Note: the PDK is modified. The flow below ran on IHP SG13G2 with a modified .lib file, in which the cells' delays, pin capacitances and power were randomly rescaled. The results are therefore not those of the original IHP SG13G2. The other PDK files (.lef, .gds, wire RC) are unchanged.

## config.mk

```make
export PLATFORM = ihp-sg13g2
export DESIGN_NAME = mem_io_ctrl_flat
export DESIGN_NICKNAME = d
export VERILOG_FILES = /design/src/rtl/mem_io_ctrl_if.sv /design/src/rtl/mem_io_ctrl.sv /design/src/flat_wrapper.sv
export SDC_FILE = /design/constraint.sdc
export NUM_CORES = 1
export LEC_CHECK = 0
export BUFFER_PORTS_ARGS = -buffer_cell sg13g2_buf_4
export CAP_MARGIN = 20
export CELL_PAD_IN_SITES_DETAIL_PLACEMENT = 0
export CELL_PAD_IN_SITES_GLOBAL_PLACEMENT = 1
export CORE_UTILIZATION = 45
export DETAILED_ROUTE_END_ITERATION = 10
export GPL_TIMING_DRIVEN = 0
export LIB_FILES = /design/modified/sg13g2_stdcell_typ_1p20V_25C.lib
export PLACE_DENSITY_LB_ADDON = 0.12
export SYNTH_ARGS = -nofsm -noshare
export SYNTH_HDL_FRONTEND = slang
export SYNTH_SLANG_ARGS = --single-unit
```

## constraint.sdc

```tcl
create_clock -name clk_in -period 2.2 [get_ports clk_in]
set_input_delay 0.22 -clock clk_in [delete_from_list [all_inputs] [get_ports clk_in]]
set_output_delay 0.22 -clock clk_in [all_outputs]
set_load 0.05 [all_outputs]
```

## src/rtl/mem_io_ctrl_if.sv

```systemverilog
// CPU byte bus, RAM port and UART TX/RX wires grouped for the memory/IO controller.
// No logic; the slave modport is the controller's view, master is the CPU/board view.
// Flow control carried here: io_buffer_full to the CPU, tx_valid/tx_ready to the UART.
interface mem_io_ctrl_if;
    logic [31:0] cpu_a;
    logic [7:0]  cpu_dout;
    logic        cpu_wr;
    logic [7:0]  cpu_din;
    logic        io_buffer_full;
    logic [16:0] ram_a;
    logic        ram_we;
    logic [7:0]  ram_d;
    logic [7:0]  ram_q;
    logic        tx_valid;
    logic [7:0]  tx_data;
    logic        tx_ready;
    logic        rx_valid;
    logic [7:0]  rx_data;
    logic        rx_pop;

    modport slave (
        input  cpu_a, cpu_dout, cpu_wr, ram_q, tx_ready, rx_valid, rx_data,
        output cpu_din, io_buffer_full, ram_a, ram_we, ram_d, tx_valid, tx_data, rx_pop
    );

    modport master (
        output cpu_a, cpu_dout, cpu_wr, ram_q, tx_ready, rx_valid, rx_data,
        input  cpu_din, io_buffer_full, ram_a, ram_we, ram_d, tx_valid, tx_data, rx_pop
    );
endinterface

```

## src/rtl/mem_io_ctrl.sv

```systemverilog
// Address decoder: RAM steering, UART TX FIFO, RX pop, coherent 32-bit cycle counter, program stop.
// Read data returns exactly one cycle after the access; RAM writes are combinational.
// io_buffer_full warns the CPU MARGIN slots early; a push into a full FIFO is dropped and flagged.
module mem_io_ctrl #(
    parameter int DEPTH  = 16,
    parameter int MARGIN = 2
) (
    input  logic          clk_in,
    input  logic          rst_n_in,
    input  logic          rdy_in,
    mem_io_ctrl_if.slave  bus,
    output logic          halted,
    output logic          done
);
    localparam int AW = $clog2(DEPTH);
    localparam int CW = AW + 1;
    localparam logic [CW-1:0] FULL_CNT = CW'(DEPTH);
    localparam logic [CW-1:0] WARN_CNT = CW'(DEPTH - MARGIN);

    // Source of the byte returned on cpu_din in the cycle after a read.
    typedef enum logic {SEL_IO = 1'b0, SEL_RAM = 1'b1} sel_e;

    logic [31:0]   cnt_q, cnt_d;
    logic [31:0]   snap_q, snap_d;
    logic [AW-1:0] wr_ptr_q, wr_ptr_d;
    logic [AW-1:0] rd_ptr_q, rd_ptr_d;
    logic [CW-1:0] count_q, count_d;
    logic          ovf_q, ovf_d;
    logic          halted_q, halted_d;
    logic          done_q, done_d;
    sel_e          sel_q, sel_d;
    logic [7:0]    io_dat_q, io_dat_d;
    logic [7:0]    fifo_mem [DEPTH];

    // Only [17:0] of the CPU address is decoded.
    logic unused_addr_bits;
    assign unused_addr_bits = ^bus.cpu_a[31:18];

    logic        io_sel;
    logic [15:0] io_off;
    logic        acc_wr;
    logic        acc_rd;
    logic        halt_set;
    logic        tx_push;
    logic [7:0]  push_dat;
    logic        tx_pop;
    logic        push_ok;

    assign io_sel   = (bus.cpu_a[17:16] == 2'b11);
    assign io_off   = bus.cpu_a[15:0];
    // Once halted, every CPU write (RAM or IO) is dropped.
    assign acc_wr   = rdy_in && bus.cpu_wr && !halted_q;
    assign acc_rd   = rdy_in && !bus.cpu_wr;
    assign halt_set = acc_wr && io_sel && (io_off == 16'h0004);
    // A zero byte to the data port is ignored; the stop write queues a zero terminator.
    assign tx_push  = halt_set ||
                      (acc_wr && io_sel && (io_off == 16'h0000) && (bus.cpu_dout != 8'h00));
    assign push_dat = halt_set ? 8'h00 : bus.cpu_dout;
    assign tx_pop   = (count_q != '0) && bus.tx_ready;
    // A pop in the same cycle frees the slot, so a push into a full FIFO still lands.
    assign push_ok  = tx_push && ((count_q != FULL_CNT) || tx_pop);

    assign bus.ram_a          = bus.cpu_a[16:0];
    assign bus.ram_d          = bus.cpu_dout;
    assign bus.ram_we         = acc_wr && !io_sel;
    assign bus.rx_pop         = acc_rd && io_sel && (io_off == 16'h0000) && bus.rx_valid;
    assign bus.cpu_din        = (sel_q == SEL_RAM) ? bus.ram_q : io_dat_q;
    assign bus.tx_valid       = (count_q != '0);
    assign bus.tx_data        = fifo_mem[rd_ptr_q];
    assign bus.io_buffer_full = (count_q >= WARN_CNT);
    assign halted             = halted_q;
    assign done               = done_q;

    // Read path and cycle counter: select source, capture IO byte, snapshot on byte-0 read.
    always_comb begin
        cnt_d    = cnt_q;
        snap_d   = snap_q;
        sel_d    = sel_q;
        io_dat_d = io_dat_q;
        if (rdy_in) begin
            cnt_d = cnt_q + 32'd1;
        end
        if (acc_rd) begin
            sel_d    = io_sel ? SEL_IO : SEL_RAM;
            io_dat_d = 8'h00;
            if (io_sel) begin
                case (io_off)
                    16'h0000: io_dat_d = bus.rx_valid ? bus.rx_data : 8'h00;
                    16'h0004: begin
                        io_dat_d = cnt_q[7:0];
                        snap_d   = cnt_q;
                    end
                    16'h0005: io_dat_d = snap_q[15:8];
                    16'h0006: io_dat_d = snap_q[23:16];
                    16'h0007: io_dat_d = snap_q[31:24];
                    default:  io_dat_d = 8'h00;
                endcase
            end
        end
    end

    // TX FIFO bookkeeping, overflow flag, halt and done tracking.
    always_comb begin
        wr_ptr_d = wr_ptr_q;
        rd_ptr_d = rd_ptr_q;
        count_d  = count_q;
        ovf_d    = ovf_q;
        halted_d = halted_q || halt_set;
        done_d   = halted_q && (count_q == '0);
        if (push_ok) begin
            wr_ptr_d = wr_ptr_q + AW'(1);
        end
        if (tx_pop) begin
            rd_ptr_d = rd_ptr_q + AW'(1);
        end
        case ({push_ok, tx_pop})
            2'b10:   count_d = count_q + CW'(1);
            2'b01:   count_d = count_q - CW'(1);
            default: count_d = count_q;
        endcase
        if (tx_push && !push_ok) begin
            ovf_d = 1'b1;
        end
    end

    // State registers; the FIFO storage itself needs no reset.
    always_ff @(posedge clk_in or negedge rst_n_in) begin
        if (!rst_n_in) begin
            cnt_q    <= '0;
            snap_q   <= '0;
            wr_ptr_q <= '0;
            rd_ptr_q <= '0;
            count_q  <= '0;
            ovf_q    <= 1'b0;
            halted_q <= 1'b0;
            done_q   <= 1'b0;
            sel_q    <= SEL_IO;
            io_dat_q <= 8'h00;
        end else begin
            cnt_q    <= cnt_d;
            snap_q   <= snap_d;
            wr_ptr_q <= wr_ptr_d;
            rd_ptr_q <= rd_ptr_d;
            count_q  <= count_d;
            ovf_q    <= ovf_d;
            halted_q <= halted_d;
            done_q   <= done_d;
            sel_q    <= sel_d;
            io_dat_q <= io_dat_d;
        end
    end

    // FIFO storage write.
    always_ff @(posedge clk_in) begin
        if (push_ok) begin
            fifo_mem[wr_ptr_q] <= push_dat;
        end
    end
endmodule

```

## src/flat_wrapper.sv

```systemverilog
// flat-port wrapper written by rule: the top's interface ports become plain ports
module mem_io_ctrl_flat 
#(
    parameter int DEPTH  = 16,
    parameter int MARGIN = 2
)
  (clk_in, rst_n_in, rdy_in, halted, done, bus_cpu_a, bus_cpu_dout, bus_cpu_wr, bus_ram_q, bus_tx_ready, bus_rx_valid, bus_rx_data, bus_cpu_din, bus_io_buffer_full, bus_ram_a, bus_ram_we, bus_ram_d, bus_tx_valid, bus_tx_data, bus_rx_pop);
  mem_io_ctrl_if bus_i ();
  input  logic clk_in;
  input  logic rst_n_in;
  input  logic rdy_in;
  output logic halted;
  output logic done;
  input wire logic [$bits(bus_i.cpu_a)-1:0] bus_cpu_a;
  input wire logic [$bits(bus_i.cpu_dout)-1:0] bus_cpu_dout;
  input wire logic [$bits(bus_i.cpu_wr)-1:0] bus_cpu_wr;
  input wire logic [$bits(bus_i.ram_q)-1:0] bus_ram_q;
  input wire logic [$bits(bus_i.tx_ready)-1:0] bus_tx_ready;
  input wire logic [$bits(bus_i.rx_valid)-1:0] bus_rx_valid;
  input wire logic [$bits(bus_i.rx_data)-1:0] bus_rx_data;
  output wire logic [$bits(bus_i.cpu_din)-1:0] bus_cpu_din;
  output wire logic [$bits(bus_i.io_buffer_full)-1:0] bus_io_buffer_full;
  output wire logic [$bits(bus_i.ram_a)-1:0] bus_ram_a;
  output wire logic [$bits(bus_i.ram_we)-1:0] bus_ram_we;
  output wire logic [$bits(bus_i.ram_d)-1:0] bus_ram_d;
  output wire logic [$bits(bus_i.tx_valid)-1:0] bus_tx_valid;
  output wire logic [$bits(bus_i.tx_data)-1:0] bus_tx_data;
  output wire logic [$bits(bus_i.rx_pop)-1:0] bus_rx_pop;
  assign bus_i.cpu_a = bus_cpu_a;
  assign bus_i.cpu_dout = bus_cpu_dout;
  assign bus_i.cpu_wr = bus_cpu_wr;
  assign bus_i.ram_q = bus_ram_q;
  assign bus_i.tx_ready = bus_tx_ready;
  assign bus_i.rx_valid = bus_rx_valid;
  assign bus_i.rx_data = bus_rx_data;
  assign bus_cpu_din = bus_i.cpu_din;
  assign bus_io_buffer_full = bus_i.io_buffer_full;
  assign bus_ram_a = bus_i.ram_a;
  assign bus_ram_we = bus_i.ram_we;
  assign bus_ram_d = bus_i.ram_d;
  assign bus_tx_valid = bus_i.tx_valid;
  assign bus_tx_data = bus_i.tx_data;
  assign bus_rx_pop = bus_i.rx_pop;
  mem_io_ctrl #(.DEPTH(DEPTH), .MARGIN(MARGIN)) u_core (.clk_in(clk_in), .rst_n_in(rst_n_in), .rdy_in(rdy_in), .bus(bus_i), .halted(halted), .done(done));
endmodule
```

## ihp-sg13g2_excerpts/config.mk

```make
# From ihp-sg13g2/config.mk (excerpt)
# A value set with ?= is a default, which the design's own settings replace.
export DONT_USE_CELLS += \
sg13g2_lgcp_1 \
sg13g2_sighold \
sg13g2_slgcp_1 \
sg13g2_dfrbp_2
export IO_PLACER_V ?= Metal2
export IO_PLACER_H ?= Metal3
export MIN_ROUTING_LAYER    ?= Metal2
export MAX_ROUTING_LAYER    ?= Metal5
```

## ihp-sg13g2_excerpts/tech.lef

```lef
# From ihp-sg13g2/lef/sg13g2_tech.lef (excerpt)
LAYER Metal1
  TYPE ROUTING ;
  DIRECTION HORIZONTAL ;
  PITCH 0.42 ;
  WIDTH 0.16 ;
END Metal1
LAYER Metal2
  TYPE ROUTING ;
  DIRECTION VERTICAL ;
  PITCH 0.48 ;
  WIDTH 0.20 ;
END Metal2
LAYER Metal3
  TYPE ROUTING ;
  DIRECTION HORIZONTAL ;
  PITCH 0.42 ;
  WIDTH 0.20 ;
END Metal3
LAYER Metal4
  TYPE ROUTING ;
  DIRECTION VERTICAL ;
  PITCH 0.48 ;
  WIDTH 0.20 ;
END Metal4
LAYER Metal5
  TYPE ROUTING ;
  DIRECTION HORIZONTAL ;
  PITCH 0.42 ;
  WIDTH 0.20 ;
END Metal5
# From ihp-sg13g2/lef/sg13g2_stdcell.lef (excerpt)
SITE CoreSite
  CLASS CORE ;
  SIZE 0.48 BY 3.78 ;
END CoreSite
```

## ihp-sg13g2_excerpts/setRC.tcl

```tcl
# From ihp-sg13g2/setRC.tcl (excerpt)
# kohm/um and pF/um, for estimates until the routed wires are extracted.
set_layer_rc -layer Metal2 -resistance 2.53519E-03 -capacitance 1.69121E-04
set_layer_rc -layer Metal3 -resistance 1.54329E-03 -capacitance 1.82832E-04
set_layer_rc -layer Metal4 -resistance 6.31424E-04 -capacitance 1.66454E-04
set_layer_rc -layer Metal5 -resistance 6.84051E-04 -capacitance 8.57431E-05
set_wire_rc -signal -resistance 2.07259E-03 -capacitance 1.73072E-04
set_wire_rc -clock -resistance 2.48603E-03 -capacitance 1.44812E-04
```

## ihp-sg13g2_excerpts/modified/cells.lib

```liberty
/* modified .lib: these are not the original PDK's values */
/* Excerpt of the modified library that the flow read. It holds, for a selection of cell families,
   the type with the most total area after synthesis (run 1). It also covers part of the worst setup
   path after layout (run 1). Delay tables are given for some arcs of that path, cut to the rows and
   columns near its slews and loads. Of an arc's conditions, only those that set its delay on the
   path are kept. The other tables are samples, cut to their first index points. Other cells,
   attributes and tables are omitted. */
/* /design/modified/sg13g2_stdcell_typ_1p20V_25C.lib (modified) */
library (sg13g2_stdcell_typ_1p20V_25C) {
  delay_model : table_lookup;
  capacitive_load_unit (1,pf);
  leakage_power_unit : "1pW";
  time_unit : "1ns";
  voltage_unit : "1V";
  nom_voltage : 1.2;
  power_lut_template (POWER_7x7ds1) {
    variable_1 : input_transition_time;
    variable_2 : total_output_net_capacitance;
  }
  lu_table_template (TIMING_DELAY_7x7ds1) {
    variable_1 : input_net_transition;
    variable_2 : total_output_net_capacitance;
  }
  power_lut_template (passive_POWER_7x1ds1) {
    variable_1 : input_transition_time;
  }
  cell (sg13g2_a22oi_1) {
    area : 10.8486;
    cell_leakage_power : 243.014;
    pin (Y) {
      direction : "output";
      function : "!((A1*A2)+(B1*B2))";
      timing () {
        related_pin : "A1";
        timing_sense : negative_unate;
        timing_type : combinational;
        cell_rise (TIMING_DELAY_7x7ds1) {
          index_1 ("0.0186, 0.0966, 0.174");
          index_2 ("0.001, 0.0234, 0.039");
          values ( \
            "0.0497493, 0.170706, 0.253682", \
            "0.0754658, 0.201348, 0.284666", \
            "0.0907585, 0.226853, 0.310917" \
          );
        }
      }
    }
    pin (A1) {
      direction : "input";
      capacitance : 0.00356915;
    }
    pin (A2) {
      direction : "input";
      capacitance : 0.00356004;
    }
    pin (B1) {
      direction : "input";
      capacitance : 0.00349355;
    }
    pin (B2) {
      direction : "input";
      capacitance : 0.0034677;
    }
  }
  cell (sg13g2_and2_1) {
    area : 9.072;
    cell_leakage_power : 368.795;
    pin (X) {
      direction : "output";
      function : "(A*B)";
      timing () {
        related_pin : "A";
        timing_sense : positive_unate;
        timing_type : combinational;
        cell_rise (TIMING_DELAY_7x7ds1) {
          index_1 ("0.0186, 0.0966");
          index_2 ("0.001, 0.0234, 0.039");
          values ( \
            "0.0609937, 0.124275, 0.164482", \
            "0.0906082, 0.154785, 0.194922" \
          );
        }
      }
    }
    pin (A) {
      direction : "input";
      capacitance : 0.00300022;
    }
    pin (B) {
      direction : "input";
      capacitance : 0.00299262;
    }
  }
  cell (sg13g2_buf_4) {
    area : 14.5152;
    cell_leakage_power : 617.358;
    pin (X) {
      direction : "output";
      function : "A";
      timing () {
        related_pin : "A";
        timing_sense : positive_unate;
        timing_type : combinational;
        cell_rise (TIMING_DELAY_7x7ds1) {
          index_1 ("0.0186, 0.0966, 0.174");
          index_2 ("0.001, 0.0936, 0.156");
          values ( \
            "0.0729886, 0.150866, 0.196209", \
            "0.115939, 0.195035, 0.240141", \
            "0.146331, 0.227974, 0.272907" \
          );
        }
        cell_fall (TIMING_DELAY_7x7ds1) {
          index_1 ("0.0186, 0.0966");
          index_2 ("0.001, 0.0936, 0.156");
          values ( \
            "0.0643179, 0.130445, 0.166921", \
            "0.10284, 0.170007, 0.206644" \
          );
        }
      }
    }
    pin (A) {
      direction : "input";
      capacitance : 0.00414641;
    }
  }
  cell (sg13g2_dfrbpq_1) {
    area : 48.9888;
    cell_leakage_power : 658.566;
    pin (Q) {
      direction : "output";
      function : "IQ";
      timing () {
        related_pin : "CLK";
        timing_sense : non_unate;
        timing_type : rising_edge;
        cell_rise (TIMING_DELAY_7x7ds1) {
          index_1 ("0.0186, 0.0966");
          index_2 ("0.001, 0.0234");
          values ( \
            "0.112545, 0.15952", \
            "0.139596, 0.186985" \
          );
        }
      }
    }
    pin (CLK) {
      direction : "input";
      capacitance : 0.00224344;
      internal_power () {
        rise_power (passive_POWER_7x1ds1) {
          index_1 ("0.0186, 0.0966");
          values ( \
            "0.0102735, 0.00991427" \
          );
        }
      }
    }
    pin (D) {
      direction : "input";
      capacitance : 0.00114989;
    }
    pin (RESET_B) {
      direction : "input";
      capacitance : 0.00412019;
    }
    ff (IQ,IQN) {
      clear : "RESET_B'";
      clocked_on : "CLK";
      next_state : "D";
    }
  }
  cell (sg13g2_inv_1) {
    area : 5.4432;
    cell_leakage_power : 117.816;
    pin (Y) {
      direction : "output";
      function : "!(A)";
      timing () {
        related_pin : "A";
        timing_sense : negative_unate;
        timing_type : combinational;
        cell_rise (TIMING_DELAY_7x7ds1) {
          index_1 ("0.0186, 0.0966, 0.174");
          index_2 ("0.001, 0.0234");
          values ( \
            "0.0220042, 0.0908397", \
            "0.0426217, 0.136296", \
            "0.0529215, 0.172302" \
          );
        }
      }
    }
    pin (A) {
      direction : "input";
      capacitance : 0.00352696;
    }
  }
  cell (sg13g2_mux2_1) {
    area : 18.144;
    cell_leakage_power : 598.604;
    pin (X) {
      direction : "output";
      function : "(!S*A0)+(S*A1)";
      internal_power () {
        related_pin : "S";
        rise_power (POWER_7x7ds1) {
          index_1 ("0.0186, 0.0966");
          index_2 ("0.001, 0.0234");
          values ( \
            "0.00934907, 0.00974109", \
            "0.00925499, 0.00962713" \
          );
        }
      }
    }
    pin (A0) {
      direction : "input";
      capacitance : 0.00272494;
    }
    pin (A1) {
      direction : "input";
      capacitance : 0.00282692;
    }
    pin (S) {
      direction : "input";
      capacitance : 0.0049493;
    }
  }
  cell (sg13g2_mux4_1) {
    area : 38.1024;
    pin (X) {
      direction : "output";
      function : "(A0*(!S0*!S1))+(A1*(S0*!S1))+(A2*(!S0*S1))+(A3*(S0*S1))";
      timing () {
        related_pin : "A0";
        timing_sense : positive_unate;
        timing_type : combinational;
        cell_fall (TIMING_DELAY_7x7ds1) {
          index_1 ("0.0186, 0.0966, 0.174");
          index_2 ("0.001, 0.0234, 0.039");
          values ( \
            "0.156905, 0.234412, 0.273302", \
            "0.188158, 0.266044, 0.304512", \
            "0.212515, 0.290978, 0.329576" \
          );
        }
      }
      timing () {
        related_pin : "S0";
        timing_sense : negative_unate;
        timing_type : combinational;
        when : "(A2 * !A3 * S1)";
        cell_fall (TIMING_DELAY_7x7ds1) {
          index_1 ("0.0966, 0.174, 0.3294");
          index_2 ("0.001, 0.0234");
          values ( \
            "0.229739, 0.308926", \
            "0.254491, 0.333592", \
            "0.290911, 0.369825" \
          );
        }
      }
    }
    pin (A0) {
      direction : "input";
      capacitance : 0.00272675;
    }
    pin (A1) {
      direction : "input";
      capacitance : 0.00270455;
    }
    pin (A2) {
      direction : "input";
      capacitance : 0.00272543;
    }
    pin (A3) {
      direction : "input";
      capacitance : 0.00278595;
    }
    pin (S0) {
      direction : "input";
      capacitance : 0.0080838;
    }
    pin (S1) {
      direction : "input";
      capacitance : 0.00491769;
    }
  }
  cell (sg13g2_nand3_1) {
    area : 9.072;
    cell_leakage_power : 172.626;
    pin (Y) {
      direction : "output";
      function : "!(A*B*C)";
      timing () {
        related_pin : "A";
        timing_sense : negative_unate;
        timing_type : combinational;
        cell_rise (TIMING_DELAY_7x7ds1) {
          index_1 ("0.0186, 0.0966, 0.174");
          index_2 ("0.001, 0.0234");
          values ( \
            "0.0258748, 0.0902811", \
            "0.0497871, 0.133692", \
            "0.0616529, 0.168188" \
          );
        }
      }
    }
    pin (A) {
      direction : "input";
      capacitance : 0.00290857;
    }
    pin (B) {
      direction : "input";
      capacitance : 0.00303958;
    }
    pin (C) {
      direction : "input";
      capacitance : 0.00300896;
    }
  }
  cell (sg13g2_nor2_1) {
    area : 7.2576;
    cell_leakage_power : 155.067;
    pin (Y) {
      direction : "output";
      function : "!(A+B)";
      timing () {
        related_pin : "A";
        timing_sense : negative_unate;
        timing_type : combinational;
        cell_rise (TIMING_DELAY_7x7ds1) {
          index_1 ("0.0186, 0.0966, 0.174");
          index_2 ("0.001, 0.0234, 0.039");
          values ( \
            "0.0264272, 0.108938, 0.165498", \
            "0.0413347, 0.128545, 0.185296", \
            "0.0494348, 0.145653, 0.203128" \
          );
        }
      }
    }
    pin (A) {
      direction : "input";
      capacitance : 0.00334475;
    }
    pin (B) {
      direction : "input";
      capacitance : 0.00321097;
    }
  }
  cell (sg13g2_o21ai_1) {
    area : 9.072;
    cell_leakage_power : 225.419;
    pin (Y) {
      direction : "output";
      function : "!((A1+A2)*B1)";
      timing () {
        related_pin : "A1";
        timing_sense : negative_unate;
        timing_type : combinational;
        cell_rise (TIMING_DELAY_7x7ds1) {
          index_1 ("0.0186, 0.0966");
          index_2 ("0.001, 0.0234");
          values ( \
            "0.0374312, 0.125231", \
            "0.053395, 0.143378" \
          );
        }
      }
    }
    pin (A1) {
      direction : "input";
      capacitance : 0.00374242;
    }
    pin (A2) {
      direction : "input";
      capacitance : 0.00370807;
    }
    pin (B1) {
      direction : "input";
      capacitance : 0.00356269;
    }
  }
  cell (sg13g2_or2_1) {
    area : 9.072;
    cell_leakage_power : 230.939;
    pin (X) {
      direction : "output";
      function : "(A+B)";
      timing () {
        related_pin : "A";
        timing_sense : positive_unate;
        timing_type : combinational;
        cell_rise (TIMING_DELAY_7x7ds1) {
          index_1 ("0.0186, 0.0966, 0.174");
          index_2 ("0.001, 0.0234");
          values ( \
            "0.047348, 0.102766", \
            "0.0785655, 0.134424", \
            "0.0986975, 0.155286" \
          );
        }
      }
    }
    pin (A) {
      direction : "input";
      capacitance : 0.00232062;
    }
    pin (B) {
      direction : "input";
      capacitance : 0.00215929;
    }
  }
  cell (sg13g2_tiehi) {
    area : 7.2576;
    cell_leakage_power : 74.3246;
    pin (L_HI) {
      direction : "output";
      function : "1";
    }
  }
  cell (sg13g2_xnor2_1) {
    area : 14.5152;
    cell_leakage_power : 531.714;
    pin (Y) {
      direction : "output";
      function : "!(A^B)";
      timing () {
        related_pin : "A";
        timing_sense : non_unate;
        timing_type : combinational;
        cell_rise (TIMING_DELAY_7x7ds1) {
          index_1 ("0.0186, 0.0966");
          index_2 ("0.001, 0.0234");
          values ( \
            "0.0315497, 0.108121", \
            "0.0475239, 0.126778" \
          );
        }
      }
      internal_power () {
        related_pin : "B";
        rise_power (POWER_7x7ds1) {
          index_1 ("0.0186, 0.0966");
          index_2 ("0.001, 0.0234, 0.039");
          values ( \
            "0.00978423, 0.00974357, 0.00952159", \
            "0.00936949, 0.0095634, 0.00951628" \
          );
        }
      }
    }
    pin (A) {
      direction : "input";
      capacitance : 0.00505961;
    }
    pin (B) {
      direction : "input";
      capacitance : 0.00457948;
    }
  }
}
```

Results with the modified .lib:
[The excerpt's cells in the synthesized netlist (run 1)]
Cells by type
  dfrbpq_1: number 208, total area 10189.7 um^2
  mux2_1: number 178, total area 3229.6 um^2
  mux4_1: number 40, total area 1524.1 um^2
  xnor2_1: number 33, total area 479.0 um^2
  buf_4: number 26, total area 377.4 um^2
  nand3_1: number 27, total area 244.9 um^2
  a22oi_1: number 17, total area 184.4 um^2
  nor2_1: number 19, total area 137.9 um^2
  and2_1: number 14, total area 127.0 um^2
  o21ai_1: number 11, total area 99.8 um^2
  inv_1: number 7, total area 38.1 um^2
  or2_1: number 4, total area 36.3 um^2
  tiehi: number 1, total area 7.3 um^2
  other types (19): number 167, total area 1678.3 um^2
  total: number 752, total area 18353.8 um^2

[Worst setup path after layout (run 1), arc by arc]
Loads are pin plus wire capacitance. Wire resistance can move a delay away from a plain table lookup.
Launch
  path kind: register to output
  launch clock arrival: 0.3235 ns
Arcs
  dfrbpq_1: timing arc CLK->Q, edge in and out rise->rise, input wire delay 0.0000 ns, input slew 0.0258 ns, load capacitance 0.0036 pF, arc delay 0.1205 ns, arrival at the output 0.4440 ns
  buf_2: timing arc A->X, edge in and out rise->rise, input wire delay 0.0000 ns, input slew 0.0191 ns, load capacitance 0.0329 pF, arc delay 0.1076 ns, arrival at the output 0.5517 ns
  buf_2: timing arc A->X, edge in and out rise->rise, input wire delay 0.0004 ns, input slew 0.0783 ns, load capacitance 0.0894 pF, arc delay 0.2206 ns, arrival at the output 0.7728 ns
  buf_2: timing arc A->X, edge in and out rise->rise, input wire delay 0.0018 ns, input slew 0.1931 ns, load capacitance 0.0481 pF, arc delay 0.2021 ns, arrival at the output 0.9767 ns
  buf_4: timing arc A->X, edge in and out rise->rise, input wire delay 0.0003 ns, input slew 0.1090 ns, load capacitance 0.1163 pF, arc delay 0.2147 ns, arrival at the output 1.1916 ns
  mux4_1: timing arc S0->X, edge in and out rise->fall, input wire delay 0.0032 ns, input slew 0.1310 ns, load capacitance 0.0148 pF, arc delay 0.2892 ns, arrival at the output 1.4840 ns
  mux4_1: timing arc A0->X, edge in and out fall->fall, input wire delay 0.0003 ns, input slew 0.0738 ns, load capacitance 0.0168 pF, arc delay 0.2338 ns, arrival at the output 1.7181 ns
  buf_4: timing arc A->X, edge in and out fall->fall, input wire delay 0.0005 ns, input slew 0.0870 ns, load capacitance 0.0520 pF, arc delay 0.1346 ns, arrival at the output 1.8532 ns
At the end point
  arrival time: 1.8537 ns
  data required time: 1.9800 ns
  setup slack: 0.1263 ns

Results with the modified .lib:
==> impl_table.tex, run 1 <==
\begin{tabular}{lr}
\hline
Metric & Value \\
\hline
\multicolumn{2}{l}{\textbf{Logic synthesis}} \\
Synthesis Warnings & 1 \\
Post-synthesis cell type count & 32 \\
Proportion of synthesized chip area in sequential cells & 55.5\% \\
Post-Synthesis Mean Instance Area & 24.4 um\^{}2 \\
Number of register bits inferred by synthesis & 208 \\
Post-Synthesis Cell Area & 0.0184 mm\^{}2 \\
Mapped Cells & 752 \\
\multicolumn{2}{l}{\textbf{Placed design}} \\
Weighted congestion at the end of routability-driven global placement & 0.439 \\
Half-perimeter wire length of the detailed placement result & 27.0 mm \\
Number of input and output port buffers inserted & 94 \\
Placed instance count & 1016 \\
\multicolumn{2}{l}{\textbf{Cells and area}} \\
Most frequent standard cell in the layout excluding fill and tap cells & sg13g2\_dfrbpq\_1 \\
Area growth syn-to-layout & 21.9\% \\
Fraction of final layout cells sized beyond drive strength 1 & 17.5\% \\
Final Instance Count excl. Fillers & 1049 \\
Filler Cells Inserted & 2051 \\
Antenna fix cells & 0 \\
Leading cell types in the layout, fill and taps excluded & sg13g2\_dfrbpq\_1, sg13g2\_mux2\_1, sg13g2\_tiehi \\
Final net count & 1111 \\
\multicolumn{2}{l}{\textbf{Hold path}} \\
Hold/Removal Path Class & input pin to flip-flop \\
\multicolumn{2}{l}{\textbf{STA}} \\
Number of max-fanout violations in the final report & 0 \\
Peak clock frequency supported by timing & 0.482 GHz \\
Final Skew & 0.0116 ns \\
Slew at the pin with the worst max-slew slack & 0.394 ns \\
Unrepaired setup endpoints after global routing & false \\
Number of pins exceeding their max-slew limit in the final report & 0 \\
Final critical-path required period & 2.07 ns \\
Final Hold Violating Endpoints & 0 \\
Summed negative setup slack over all endpoints & 0 ns \\
Max-slew headroom at the worst pin & 84.3\% \\
Final worst path period share & 94.3\% \\
Setup violations, final & 0 \\
\multicolumn{2}{l}{\textbf{Drt}} \\
DR top layer & Metal4 \\
Count of antenna-violating nets left after detailed routing & 0 \\
Total Metal4 wirelength after detailed routing & 61 um \\
Number of detailed-route iterations in the first pass & 4 \\
Count of unresolved DRC violations after routing & 0 \\
DR vias/cell & 5.94 \\
Drt first-iter violations & 277 \\
Drt wl/cell & 32.8 um \\
Routed length on Metal2 & 19.2 mm \\
Drt total wl & 34.4 mm \\
Vias post-DR & 6234 \\
Metal3 wire length & 15.1 mm \\
\multicolumn{2}{l}{\textbf{Clocking}} \\
Inserted Clock Buffers & 31 \\
Hold-fix buffer count after cts & 0 \\
H-Tree Depth & 2 \\
Root Driver & sg13g2\_buf\_8 \\
Clock tree buffer depth & 3 \\
TritonCTS clock tree & built \\
Number of buffers inserted to repair setup after CTS & 0 \\
Clock slew at reported path FFs & 0.03 ns \\
Clock latency on the worst-skew pair & 0.33 ns \\
CTS sink cnt & 208 \\
\multicolumn{2}{l}{\textbf{Power}} \\
Total power of the final layout & 9910 uW \\
Net switching power of the design & 1800 uW \\
LEAKAGE & 1.79 uW \\
Internal power contribution & 8110 uW \\
Proportion of power drawn by flip-flops and latches & 50.2\% \\
Worst voltage drop across the vdd grid & 0.00871 V \\
Total power density per cell area & 443 mW/mm\^{}2 \\
Switch share & 18.1\% \\
Share of total power in combinational logic & 18.1\% \\
Part of the total power dissipated in the clock network & 31.7\% \\
\multicolumn{2}{l}{\textbf{Worst setup path}} \\
Type of the worst setup path & flip-flop to output pin \\
Sort of element at the end of the critical path & output pin \\
Critical path cell sequence & buf\_2 -> buf\_2 -> buf\_2 -> buf\_4 -> mux4\_1 -> mux4\_1 -> buf\_4 \\
Startpoint kind of the worst setup timing path & flip-flop \\
CP max stage delay & 0.29 ns \\
Worst endpoint required time & 1.98 ns \\
Worst Path Buf+Inv & 5 \\
Biggest fanout along the worst timing path & 8 \\
Crit-path leading delay family & buffers and inverters \\
Arrival time of data at the critical path endpoint & 1.85 ns \\
Most frequent cell on the critical path & sg13g2\_buf\_2 \\
Slowest stage cell, crit path & sg13g2\_mux4\_1 \\
\multicolumn{2}{l}{\textbf{Global routing}} \\
Wire length of the first global-routing pass & 52.4 mm \\
Number of antenna violations at the first check in global routing & 0 \\
Gr ovfl total & 0 \\
Pin count of the biggest net entering global routing & 9 \\
Number of global-route vias before repair & 6923 \\
All-layer global routing usage & 8.23\% \\
\multicolumn{2}{l}{\textbf{Die}} \\
Starting density of the core & 45.4\% \\
Core Box Area & 0.0404 mm\^{}2 \\
Die W & 237 um \\
Number of placement rows & 53 \\
Full die area & 0.0562 mm\^{}2 \\
Tapcells inserted & 0 \\
Number of top-level pins & 109 \\
Die height & 237 um \\
\multicolumn{2}{l}{\textbf{Job}} \\
Max-cap violation count & 0 \\
\multicolumn{2}{l}{\textbf{Run status}} \\
Status & complete, no violations \\
\hline
\end{tabular}
## flip-flops by register name, summed over array words and instances, names as in the netlist
register,count
u_core.cnt_q,32
u_core.fifo_mem,128
u_core.io_dat_q,8
u_core.snap_q,24
u_core.done,1
u_core.wr_ptr_q,4
u_core.rd_ptr_q,4
u_core.halted,1
u_core.sel_q,1
u_core.count_q,5
## synth_stat cells, drive strengths merged
| cell | instances | area share, % |
|---|---|---|
| a21oi | 1 | 0.049 |
| a221oi | 2 | 0.16 |
| a22oi | 17 | 1.0 |
| and2 | 14 | 0.69 |
| and3 | 8 | 0.55 |
| and4 | 6 | 0.47 |
| buf | 95 | 5.2 |
| dfrbpq | 208 | 56 |
| inv | 7 | 0.21 |
| mux2 | 178 | 18 |
| mux4 | 40 | 8.3 |
| nand2 | 16 | 0.63 |
| nand2b | 6 | 0.30 |
| nand3 | 27 | 1.3 |
| nand3b | 2 | 0.14 |
| nand4 | 17 | 1.0 |
| nor2 | 19 | 0.75 |
| nor2b | 4 | 0.20 |
| nor3 | 13 | 0.72 |
| nor4 | 12 | 0.89 |
| o21ai | 11 | 0.54 |
| or2 | 4 | 0.20 |
| or3 | 2 | 0.14 |
| or4 | 1 | 0.079 |
| tiehi | 1 | 0.040 |
| xnor2 | 33 | 2.6 |
| xor2 | 8 | 0.63 |
## kinds of logic after synthesis
logic type | synth area share [%]
xor gates and xnor gates | 3.24
AOI/OAI and AO/OA | 1.76
muxes | 25.9
buffers and inverters | 5.44
and+or+nand+nor | 8.11
DFF | 55.5
other | 0.0395
## power groups by stage
| stage | clock [uW] | combinational (uW) | sequential, uW |
|---|---|---|---|
| after floorplan | 0 | 1350 | 5010 |
| after global placement | 0 | 1690 | 5020 |
| after detailed placement | 0 | 1790 | 5020 |
| after CTS | 3170 | 1790 | 4980 |
| after global routing | 3290 | 1890 | 4990 |
| final | 3140 | 1790 | 4980 |
## per-layer routing
layer	up-vias	GRT usage, %
Metal5	-	0
Metal4	0	0
Metal3	12	13.4
Metal2	2855	20.2
Metal1	3367	-
## final timing paths
kind,startpoint,slack [ns],endpoint,cells after the start
setup / recovery,u_core.rd_ptr_q[0],0.13,bus_tx_data[4],7
hold / removal,rdy_in,0.03,u_core.cnt_q[0],2
setup reg to reg,u_core.count_q[1],0.52,u_core.fifo_mem[5][5],11
hold reg to reg,u_core.cnt_q[29],0.19,u_core.cnt_q[29],1
max in group asynchronous,rst_n_in,1.23,u_core.cnt_q[21],6
min in group asynchronous,rst_n_in,0.07,u_core.rd_ptr_q[3],1
## repair_timing
action,4_1_cts,5_1_grt
setup endpoints to repair,7,7
resized for setup,4,4
pin swaps,0,0
hold endpoints to repair,0,0
## cell type report
type	instances	area [um^2]	area share (%)
Buffer	95	960	4.29
Clock buffer	33	1390	6.21
Inverter	7	38.1	0.170
Multi-Input combinational cell	441	7160	32.0
Sequential cell	208	10200	45.6
Tie cell	128	929	4.15
Timing Repair Buffer	137	1700	7.61
## through the flow
stage / area (um^2) / setup WS [ns] / hold WS [ns] / utilization [%]
finish: 22400 / 0.126 / 0.0295 / 55.4
global route: 22400 / 0.00998 / 0.00630 / 55.4
CTS: 22300 / 0.00607 / 0.00681 / 55.3
detailed placement: 21000 / 0.00610 / 0.189 / 51.9
global placement: 20600 / 0.472 / 0.181 / 51.1
floorplan: 19300 / 0.804 / 0.173 / -
Note: power is estimated with default switching activity, not from simulation.
==> inputs of run 2 (changes only) <==
CAP_MARGIN = 15   (was 20)
clock period = 2.52 ns   (was 2.2 ns; I/O delays follow)
Results with the modified .lib:
==> impl_table.tex, run 2 (same netlist as run 1, synthesis figures left out) <==
\begin{tabular}{lr}
\hline
Metric & Value \\
\hline
\multicolumn{2}{l}{\textbf{Run status}} \\
Status & complete, no violations (unchanged) \\
\multicolumn{2}{l}{\textbf{Cells and area}} \\
Core Util, Final & 55.3\% (was 55.4\%) \\
Final net count & 1111 (unchanged) \\
Area growth syn-to-layout & 21.7\% (was 21.9\%) \\
Number of flip-flops under the largest register name & 128 (unchanged) \\
Final Instance Count excl. Fillers & 1049 (unchanged) \\
Fraction of final layout cells sized beyond drive strength 1 & 17.3\% (was 17.5\%) \\
Reg with most FFs & u\_core.fifo\_mem (unchanged) \\
Final design area excluding fillers & 0.0223 mm\^{}2 (was 0.0224 mm\^{}2) \\
Most frequent standard cell in the layout excluding fill and tap cells & sg13g2\_dfrbpq\_1 (unchanged) \\
Largest regs & u\_core.fifo\_mem x128, u\_core.cnt\_q x32, u\_core.snap\_q x24 (unchanged) \\
Leading cell types in the layout, fill and taps excluded & sg13g2\_dfrbpq\_1, sg13g2\_mux2\_1, sg13g2\_tiehi (unchanged) \\
Antenna fix cells & 0 (unchanged) \\
\multicolumn{2}{l}{\textbf{Worst setup path}} \\
Type of the worst setup path & flip-flop to output pin (unchanged) \\
Slowest stage cell, crit path & sg13g2\_buf\_1 (was sg13g2\_mux4\_1) \\
CP max stage delay & 0.33 ns (was 0.29 ns) \\
Worst endpoint required time & 2.27 ns (was 1.98 ns) \\
Sort of element at the end of the critical path & output pin (unchanged) \\
Biggest fanout along the worst timing path & 8 (unchanged) \\
Critical path cell sequence & buf\_2 -> buf\_1 -> buf\_2 -> buf\_2 -> mux4\_1 -> mux4\_1 -> buf\_4 (was buf\_2 -> buf\_2 -> buf\_2 -> buf\_4 -> mux4\_1 -> mux4\_1 -> buf\_4) \\
Startpoint kind of the worst setup timing path & flip-flop (unchanged) \\
Most frequent cell on the critical path & sg13g2\_buf\_2 (unchanged) \\
Arrival time of data at the critical path endpoint & 2.09 ns (was 1.85 ns) \\
\multicolumn{2}{l}{\textbf{Drt}} \\
Drt wl/cell & 32.8 um (about the same) \\
Count of antenna-violating nets left after detailed routing & 0 (unchanged) \\
Drt total wl & 34.4 mm (about the same) \\
Drt first-iter violations & 271 (was 277) \\
Vias post-DR & 6274 (was 6234) \\
Count of unresolved DRC violations after routing & 0 (unchanged) \\
DR vias/cell & 5.98 (was 5.94) \\
Number of detailed-route iterations in the first pass & 4 (unchanged) \\
\multicolumn{2}{l}{\textbf{Clocking}} \\
TritonCTS clock tree & built (unchanged) \\
Hold-fix buffer count after cts & 0 (unchanged) \\
CTS sink cnt & 208 (unchanged) \\
Clock tree buffer depth & 3 (unchanged) \\
Clock slew at reported path FFs & 0.03 ns (about the same) \\
Clock latency on the worst-skew pair & 0.33 ns (about the same) \\
Number of buffers inserted to repair setup after CTS & 0 (unchanged) \\
H-Tree Depth & 2 (unchanged) \\
Inserted Clock Buffers & 31 (unchanged) \\
Root Driver & sg13g2\_buf\_8 (unchanged) \\
\multicolumn{2}{l}{\textbf{Placed design}} \\
Placed instance count & 1016 (unchanged) \\
Weighted congestion at the end of routability-driven global placement & 0.439 (unchanged) \\
Placed standard-cell area & 0.0210 mm\^{}2 (unchanged) \\
Half-perimeter wire length of the detailed placement result & 27.0 mm (unchanged) \\
Number of input and output port buffers inserted & 94 (unchanged) \\
Post-placement setup slack & 0.294 ns (was 0.00610 ns) \\
\multicolumn{2}{l}{\textbf{Die}} \\
Full die area & 0.0562 mm\^{}2 (unchanged) \\
Number of top-level pins & 109 (unchanged) \\
Die height & 237 um (unchanged) \\
Number of placement rows & 53 (unchanged) \\
Core Box Area & 0.0404 mm\^{}2 (unchanged) \\
Tapcells inserted & 0 (unchanged) \\
Die W & 237 um (unchanged) \\
Starting density of the core & 45.4\% (unchanged) \\
\multicolumn{2}{l}{\textbf{Power}} \\
Part of the total power dissipated in the clock network & 31.7\% (about the same) \\
Switch share & 18.1\% (about the same) \\
Total power density per cell area & 387 mW/mm\^{}2 (was 443 mW/mm\^{}2) \\
Net switching power of the design & 1570 uW (was 1800 uW) \\
Internal power contribution & 7080 uW (was 8110 uW) \\
Share of total power in combinational logic & 18.0\% (was 18.1\%) \\
Worst voltage drop across the vdd grid & 0.00738 V (was 0.00871 V) \\
LEAKAGE & 1.80 uW (was 1.79 uW) \\
Proportion of power drawn by flip-flops and latches & 50.3\% (was 50.2\%) \\
\multicolumn{2}{l}{\textbf{Global routing}} \\
Peak-usage layer in the global routing report & Metal2 (unchanged) \\
Global routing Metal4 resource utilization & 0\% (unchanged) \\
All-layer global routing usage & 8.22\% (was 8.23\%) \\
Metal3 track demand over resource & 13.3\% (was 13.4\%) \\
Number of antenna violations at the first check in global routing & 0 (unchanged) \\
Wire length of the first global-routing pass & 52.3 mm (was 52.4 mm) \\
Global routing usage on Metal2 & 20.2\% (about the same) \\
Number of global-route vias before repair & 6918 (was 6923) \\
Gr ovfl total & 0 (unchanged) \\
Pin count of the biggest net entering global routing & 9 (unchanged) \\
\multicolumn{2}{l}{\textbf{Job}} \\
Max-cap violation count & 0 (unchanged) \\
\multicolumn{2}{l}{\textbf{STA}} \\
Peak clock frequency supported by timing & 0.426 GHz \\
Post-route setup slack & 0.174 ns (was 0.126 ns) \\
Final worst path period share & 93.1\% \\
Number of pins exceeding their max-slew limit in the final report & 0 (unchanged) \\
Summed negative setup slack over all endpoints & 0 ns (unchanged) \\
Final Skew & 0.0144 ns (was 0.0116 ns) \\
Number of max-fanout violations in the final report & 0 (unchanged) \\
Unrepaired setup endpoints after global routing & false (unchanged) \\
Slew at the pin with the worst max-slew slack & 0.390 ns (was 0.394 ns) \\
Max-slew headroom at the worst pin & 84.4\% (was 84.3\%) \\
Final critical-path required period & 2.35 ns \\
Final Hold Violating Endpoints & 0 (unchanged) \\
Setup violations, final & 0 (unchanged) \\
\multicolumn{2}{l}{\textbf{Hold path}} \\
Hold/Removal Path Class & input pin to flip-flop (unchanged) \\
\hline
\end{tabular}
## run 2: path summary, 6_finish.rpt
check | from | end | slack, ns | cells past startpoint
worst max-delay path | u_core.rd_ptr_q[0] | bus_tx_data[4] | 0.17 | 7
worst min-delay path | rdy_in | u_core.cnt_q[0] | 0.06 | 2
worst max register to register | u_core.count_q[1] | u_core.fifo_mem[5][5] | 0.84 | 11
worst min register to register | u_core.cnt_q[29] | u_core.cnt_q[29] | 0.19 | 1
max in group asynchronous | rst_n_in | u_core.cnt_q[21] | 1.52 | 6
min in group asynchronous | rst_n_in | u_core.rd_ptr_q[3] | 0.10 | 1
## run 2: stage by stage
step / hold WS (ns) / total power, uW
6_report: 0.0627 / 8650
5_1_grt: 0.0383 / 8870
4_1_cts: 0.0388 / 8680
3_5_place_dp: 0.189 / 5940
3_3_place_gp: 0.181 / 5850
2_1_floorplan: 0.173 / 5550
## run 2: power groups by stage
stage | Clock, uW | Sequential (uW) | Combinational [uW]
2_1_floorplan | 0 | 4370 | 1180
3_3_place_gp | 0 | 4380 | 1470
3_5_place_dp | 0 | 4380 | 1560
4_1_cts | 2770 | 4350 | 1560
5_1_grt | 2870 | 4360 | 1640
6_report | 2740 | 4350 | 1560
## run 2: repair_timing
action,CTS,global route
resized for setup,1,2
endpoints found under the setup margin,7,6
pin swaps,0,0
## run 2: critical path: cells and delay by family (launching register included)
family | cells | cell delay (ns)
DFF | 1 | 0.12
muxes | 2 | 0.56
buffers and inverters | 5 | 1.09
## run 2: routing by layer
layer   wire, um  up-vias  part of all wire, %
Metal1         -     3371                    -
Metal5         0        -                    0
Metal3     15200       21                   44
Metal4       130        0                 0.38
Metal2     19100     2882                   56
## run 2: layout make-up
| class | instances | area [um^2] |
|---|---|---|
| Fill cell | 2051 | 18000 |
| Buffer | 95 | 960 |
| Timing Repair Buffer | 137 | 1680 |
| Tie cell | 128 | 929 |
| Sequential cell | 208 | 10200 |
| Multi-Input combinational cell | 441 | 7160 |
| Clock buffer | 33 | 1390 |
| Inverter | 7 | 38.1 |
==> inputs of run 3 (changes only) <==
RECOVER_POWER = 100   (was default)
Results with the modified .lib:
==> impl_table.tex, run 3 (same netlist as run 1, synthesis figures left out) <==
\begin{tabular}{lr}
\hline
Metric & Value \\
\hline
\multicolumn{2}{l}{\textbf{Placed design}} \\
Half-perimeter wire length of the detailed placement result & 27.0 mm (unchanged) \\
Weighted congestion at the end of routability-driven global placement & 0.439 (unchanged) \\
Post-placement setup slack & 0.294 ns (unchanged) \\
Number of input and output port buffers inserted & 94 (unchanged) \\
Placed standard-cell area & 0.0210 mm\^{}2 (unchanged) \\
\multicolumn{2}{l}{\textbf{Clocking}} \\
Root Driver & sg13g2\_buf\_8 (unchanged) \\
TritonCTS clock tree & built (unchanged) \\
Clock slew at reported path FFs & 0.03 ns (about the same) \\
Number of buffers inserted to repair setup after CTS & 0 (unchanged) \\
CTS sink cnt & 208 (unchanged) \\
Inserted Clock Buffers & 31 (unchanged) \\
Clock latency on the worst-skew pair & 0.33 ns (about the same) \\
H-Tree Depth & 2 (unchanged) \\
Clock tree buffer depth & 3 (unchanged) \\
\multicolumn{2}{l}{\textbf{Drt}} \\
Drt total wl & 34.4 mm (about the same) \\
Count of unresolved DRC violations after routing & 0 (unchanged) \\
Drt wl/cell & 32.8 um (about the same) \\
DR top layer & Metal4 (unchanged) \\
DR vias/cell & 5.96 (was 5.98) \\
Routed length on Metal2 & 19.0 mm (was 19.1 mm) \\
Number of detailed-route iterations in the first pass & 4 (unchanged) \\
Vias post-DR & 6253 (was 6274) \\
Drt first-iter violations & 301 (was 271) \\
Count of antenna-violating nets left after detailed routing & 0 (unchanged) \\
Total Metal4 wirelength after detailed routing & 260 um (was 130 um) \\
Metal3 wire length & 15.2 mm (about the same) \\
\multicolumn{2}{l}{\textbf{Hold path}} \\
Hold/Removal Path Class & input pin to flip-flop (unchanged) \\
\multicolumn{2}{l}{\textbf{STA}} \\
Slew at the pin with the worst max-slew slack & 0.392 ns (was 0.390 ns) \\
Final worst path period share & 93.3\% (was 93.1\%) \\
Number of max-fanout violations in the final report & 0 (unchanged) \\
Final critical-path required period & 2.35 ns (about the same) \\
Summed negative setup slack over all endpoints & 0 ns (unchanged) \\
Final Hold Violating Endpoints & 0 (unchanged) \\
Peak clock frequency supported by timing & 0.425 GHz (was 0.426 GHz) \\
Number of pins exceeding their max-slew limit in the final report & 0 (unchanged) \\
Post-route setup slack & 0.168 ns (was 0.174 ns) \\
Unrepaired setup endpoints after global routing & false (unchanged) \\
Final Skew & 0.0132 ns (was 0.0144 ns) \\
Setup violations, final & 0 (unchanged) \\
Max-slew headroom at the worst pin & 84.4\% (about the same) \\
\multicolumn{2}{l}{\textbf{Die}} \\
Die W & 237 um (unchanged) \\
Tapcells inserted & 0 (unchanged) \\
Die height & 237 um (unchanged) \\
Number of placement rows & 53 (unchanged) \\
Full die area & 0.0562 mm\^{}2 (unchanged) \\
Starting density of the core & 45.4\% (unchanged) \\
Core Box Area & 0.0404 mm\^{}2 (unchanged) \\
Number of top-level pins & 109 (unchanged) \\
\multicolumn{2}{l}{\textbf{Cells and area}} \\
Most frequent standard cell in the layout excluding fill and tap cells & sg13g2\_dfrbpq\_1 (unchanged) \\
Final design area excluding fillers & 0.0218 mm\^{}2 (was 0.0223 mm\^{}2) \\
Area growth syn-to-layout & 18.8\% (was 21.7\%) \\
Antenna fix cells & 0 (unchanged) \\
Reg with most FFs & u\_core.fifo\_mem (unchanged) \\
Leading cell types in the layout, fill and taps excluded & sg13g2\_dfrbpq\_1, sg13g2\_mux2\_1, sg13g2\_buf\_1 (was sg13g2\_dfrbpq\_1, sg13g2\_mux2\_1, sg13g2\_tiehi) \\
Number of flip-flops under the largest register name & 128 (unchanged) \\
Fraction of final layout cells sized beyond drive strength 1 & 10.0\% (was 17.3\%) \\
Seq. cell area & 0.0102 mm\^{}2 (unchanged) \\
Area of the multi-input gates & 0.00712 mm\^{}2 (was 0.00716 mm\^{}2) \\
Filler Cells Inserted & 2102 (was 2051) \\
Final net count & 1111 (unchanged) \\
Largest regs & u\_core.fifo\_mem x128, u\_core.cnt\_q x32, u\_core.snap\_q x24 (unchanged) \\
\multicolumn{2}{l}{\textbf{Global routing}} \\
Number of antenna violations at the first check in global routing & 0 (unchanged) \\
Pin count of the biggest net entering global routing & 9 (unchanged) \\
All-layer global routing usage & 8.22\% (unchanged) \\
Gr ovfl total & 0 (unchanged) \\
Wire length of the first global-routing pass & 52.3 mm (unchanged) \\
Number of global-route vias before repair & 6918 (unchanged) \\
\multicolumn{2}{l}{\textbf{Worst setup path}} \\
CP max stage delay & 0.34 ns (was 0.33 ns) \\
CP Capture Point & bus\_tx\_data[6] (was bus\_tx\_data[4]) \\
Startpoint kind of the worst setup timing path & flip-flop (unchanged) \\
Most frequent cell on the critical path & sg13g2\_buf\_2 (unchanged) \\
Type of the worst setup path & flip-flop to output pin (unchanged) \\
Start point of the critical path & u\_core.rd\_ptr\_q[0] (unchanged) \\
Worst endpoint required time & 2.27 ns (about the same) \\
Startpoint of the most critical register-to-register path & u\_core.count\_q[1] (unchanged) \\
Slowest stage cell, crit path & sg13g2\_buf\_1 (unchanged) \\
Sort of element at the end of the critical path & output pin (unchanged) \\
Biggest fanout along the worst timing path & 8 (unchanged) \\
Worst Path Buf+Inv & 5 (unchanged) \\
Worst reg2reg path depth & 11 (unchanged) \\
Arrival time of data at the critical path endpoint & 2.10 ns (was 2.09 ns) \\
Endpoint of the lowest-slack register-to-register path & u\_core.fifo\_mem[1][6] (was u\_core.fifo\_mem[5][5]) \\
Crit-path leading delay family & buffers and inverters (unchanged) \\
Critical path cell sequence & buf\_2 -> buf\_1 -> buf\_2 -> buf\_2 -> mux4\_1 -> mux4\_1 -> buf\_2 (was buf\_2 -> buf\_1 -> buf\_2 -> buf\_2 -> mux4\_1 -> mux4\_1 -> buf\_4) \\
Reg2Reg Setup Slack & 0.61 ns (was 0.84 ns) \\
Count of cell instances traversed by the critical path & 7 (unchanged) \\
\multicolumn{2}{l}{\textbf{Job}} \\
Max-cap violation count & 0 (unchanged) \\
\multicolumn{2}{l}{\textbf{Run status}} \\
Status & complete, no violations (unchanged) \\
\multicolumn{2}{l}{\textbf{Power}} \\
Worst voltage drop across the vdd grid & 0.00695 V (was 0.00738 V) \\
Total power density per cell area & 394 mW/mm\^{}2 (was 387 mW/mm\^{}2) \\
LEAKAGE & 1.81 uW (was 1.80 uW) \\
Total power of the final layout & 8600 uW (was 8650 uW) \\
\hline
\end{tabular}
-- run 3: cell count changes in the layout (fill, tap and decap cells not counted) --
| cell | previous run | this run |
|---|---|---|
| sg13g2_nor4_2 | 3 | 1 |
| sg13g2_buf_4 | 120 | 57 |
| sg13g2_nor4_1 | 9 | 11 |
| sg13g2_nor3_2 | 2 | 0 |
| sg13g2_nor3_1 | 11 | 13 |
| sg13g2_dlygate4sd2_1 | 0 | 3 |
| sg13g2_buf_8 | 8 | 5 |
| sg13g2_buf_2 | 21 | 14 |
| sg13g2_buf_1 | 88 | 158 |
-- run 3: layout make-up --
| type | instances | area share (%) |
|---|---|---|
| tie cells | 128 | 4.26 |
| multi-input cells | 441 | 32.7 |
| flip-flops and latches | 208 | 46.7 |
| clock buffers | 33 | 6.36 |
| plain buffers | 95 | 3.58 |
| repair buffers | 137 | 6.26 |
| inverters | 7 | 0.175 |
-- run 3: worst min path at each step --
stage | depth (start not counted) | start | endpoint | slack (ns)
final | 2 | rdy_in | u_core.cnt_q[0] | 0.06
after global routing | 2 | rdy_in | u_core.cnt_q[0] | 0.04
after floorplan | 1 | u_core.cnt_q[31] | u_core.cnt_q[31] | 0.17
after detailed placement | 1 | u_core.cnt_q[18] | u_core.cnt_q[18] | 0.19
after global placement | 1 | u_core.cnt_q[31] | u_core.cnt_q[31] | 0.18
after CTS | 2 | rdy_in | u_core.cnt_q[0] | 0.04
-- run 3: layer usage --
layer / global-route usage (%) / up-vias
Metal4: 0 / 0
Metal2: 20.2 / 2854
Metal1: - / 3367
Metal3: 13.3 / 32
Metal5: 0 / -
-- run 3: worst register-to-register path, delay by kind of cell, from the launching register on --
kind / cells / stage delay (ns)
buf+inv: 6 / 0.88
simple gates: 4 / 0.59
mux: 1 / 0.23
flops: 1 / 0.12
-- run 3: metrics by stage --
step           util (%)  instances  hold WS [ns]
2_1_floorplan         -        879         0.173
3_3_place_gp       51.1        973         0.181
3_5_place_dp       51.9       1016         0.189
4_1_cts            55.3       1049        0.0388
5_1_grt            54.0       1049        0.0383
6_report           54.0       1049        0.0640
-- run 3: power breakdown --
group          internal [uW]  switching (uW)
registers               4300            52.1
logic                    910             603
clock network           1830             901
-- run 3: what timing repair did --
action	CTS	global route
endpoints found under the hold margin	0	0
setup endpoints to repair	7	6
pin swaps	0	0
hold buffers	0	0
resized for setup	1	2
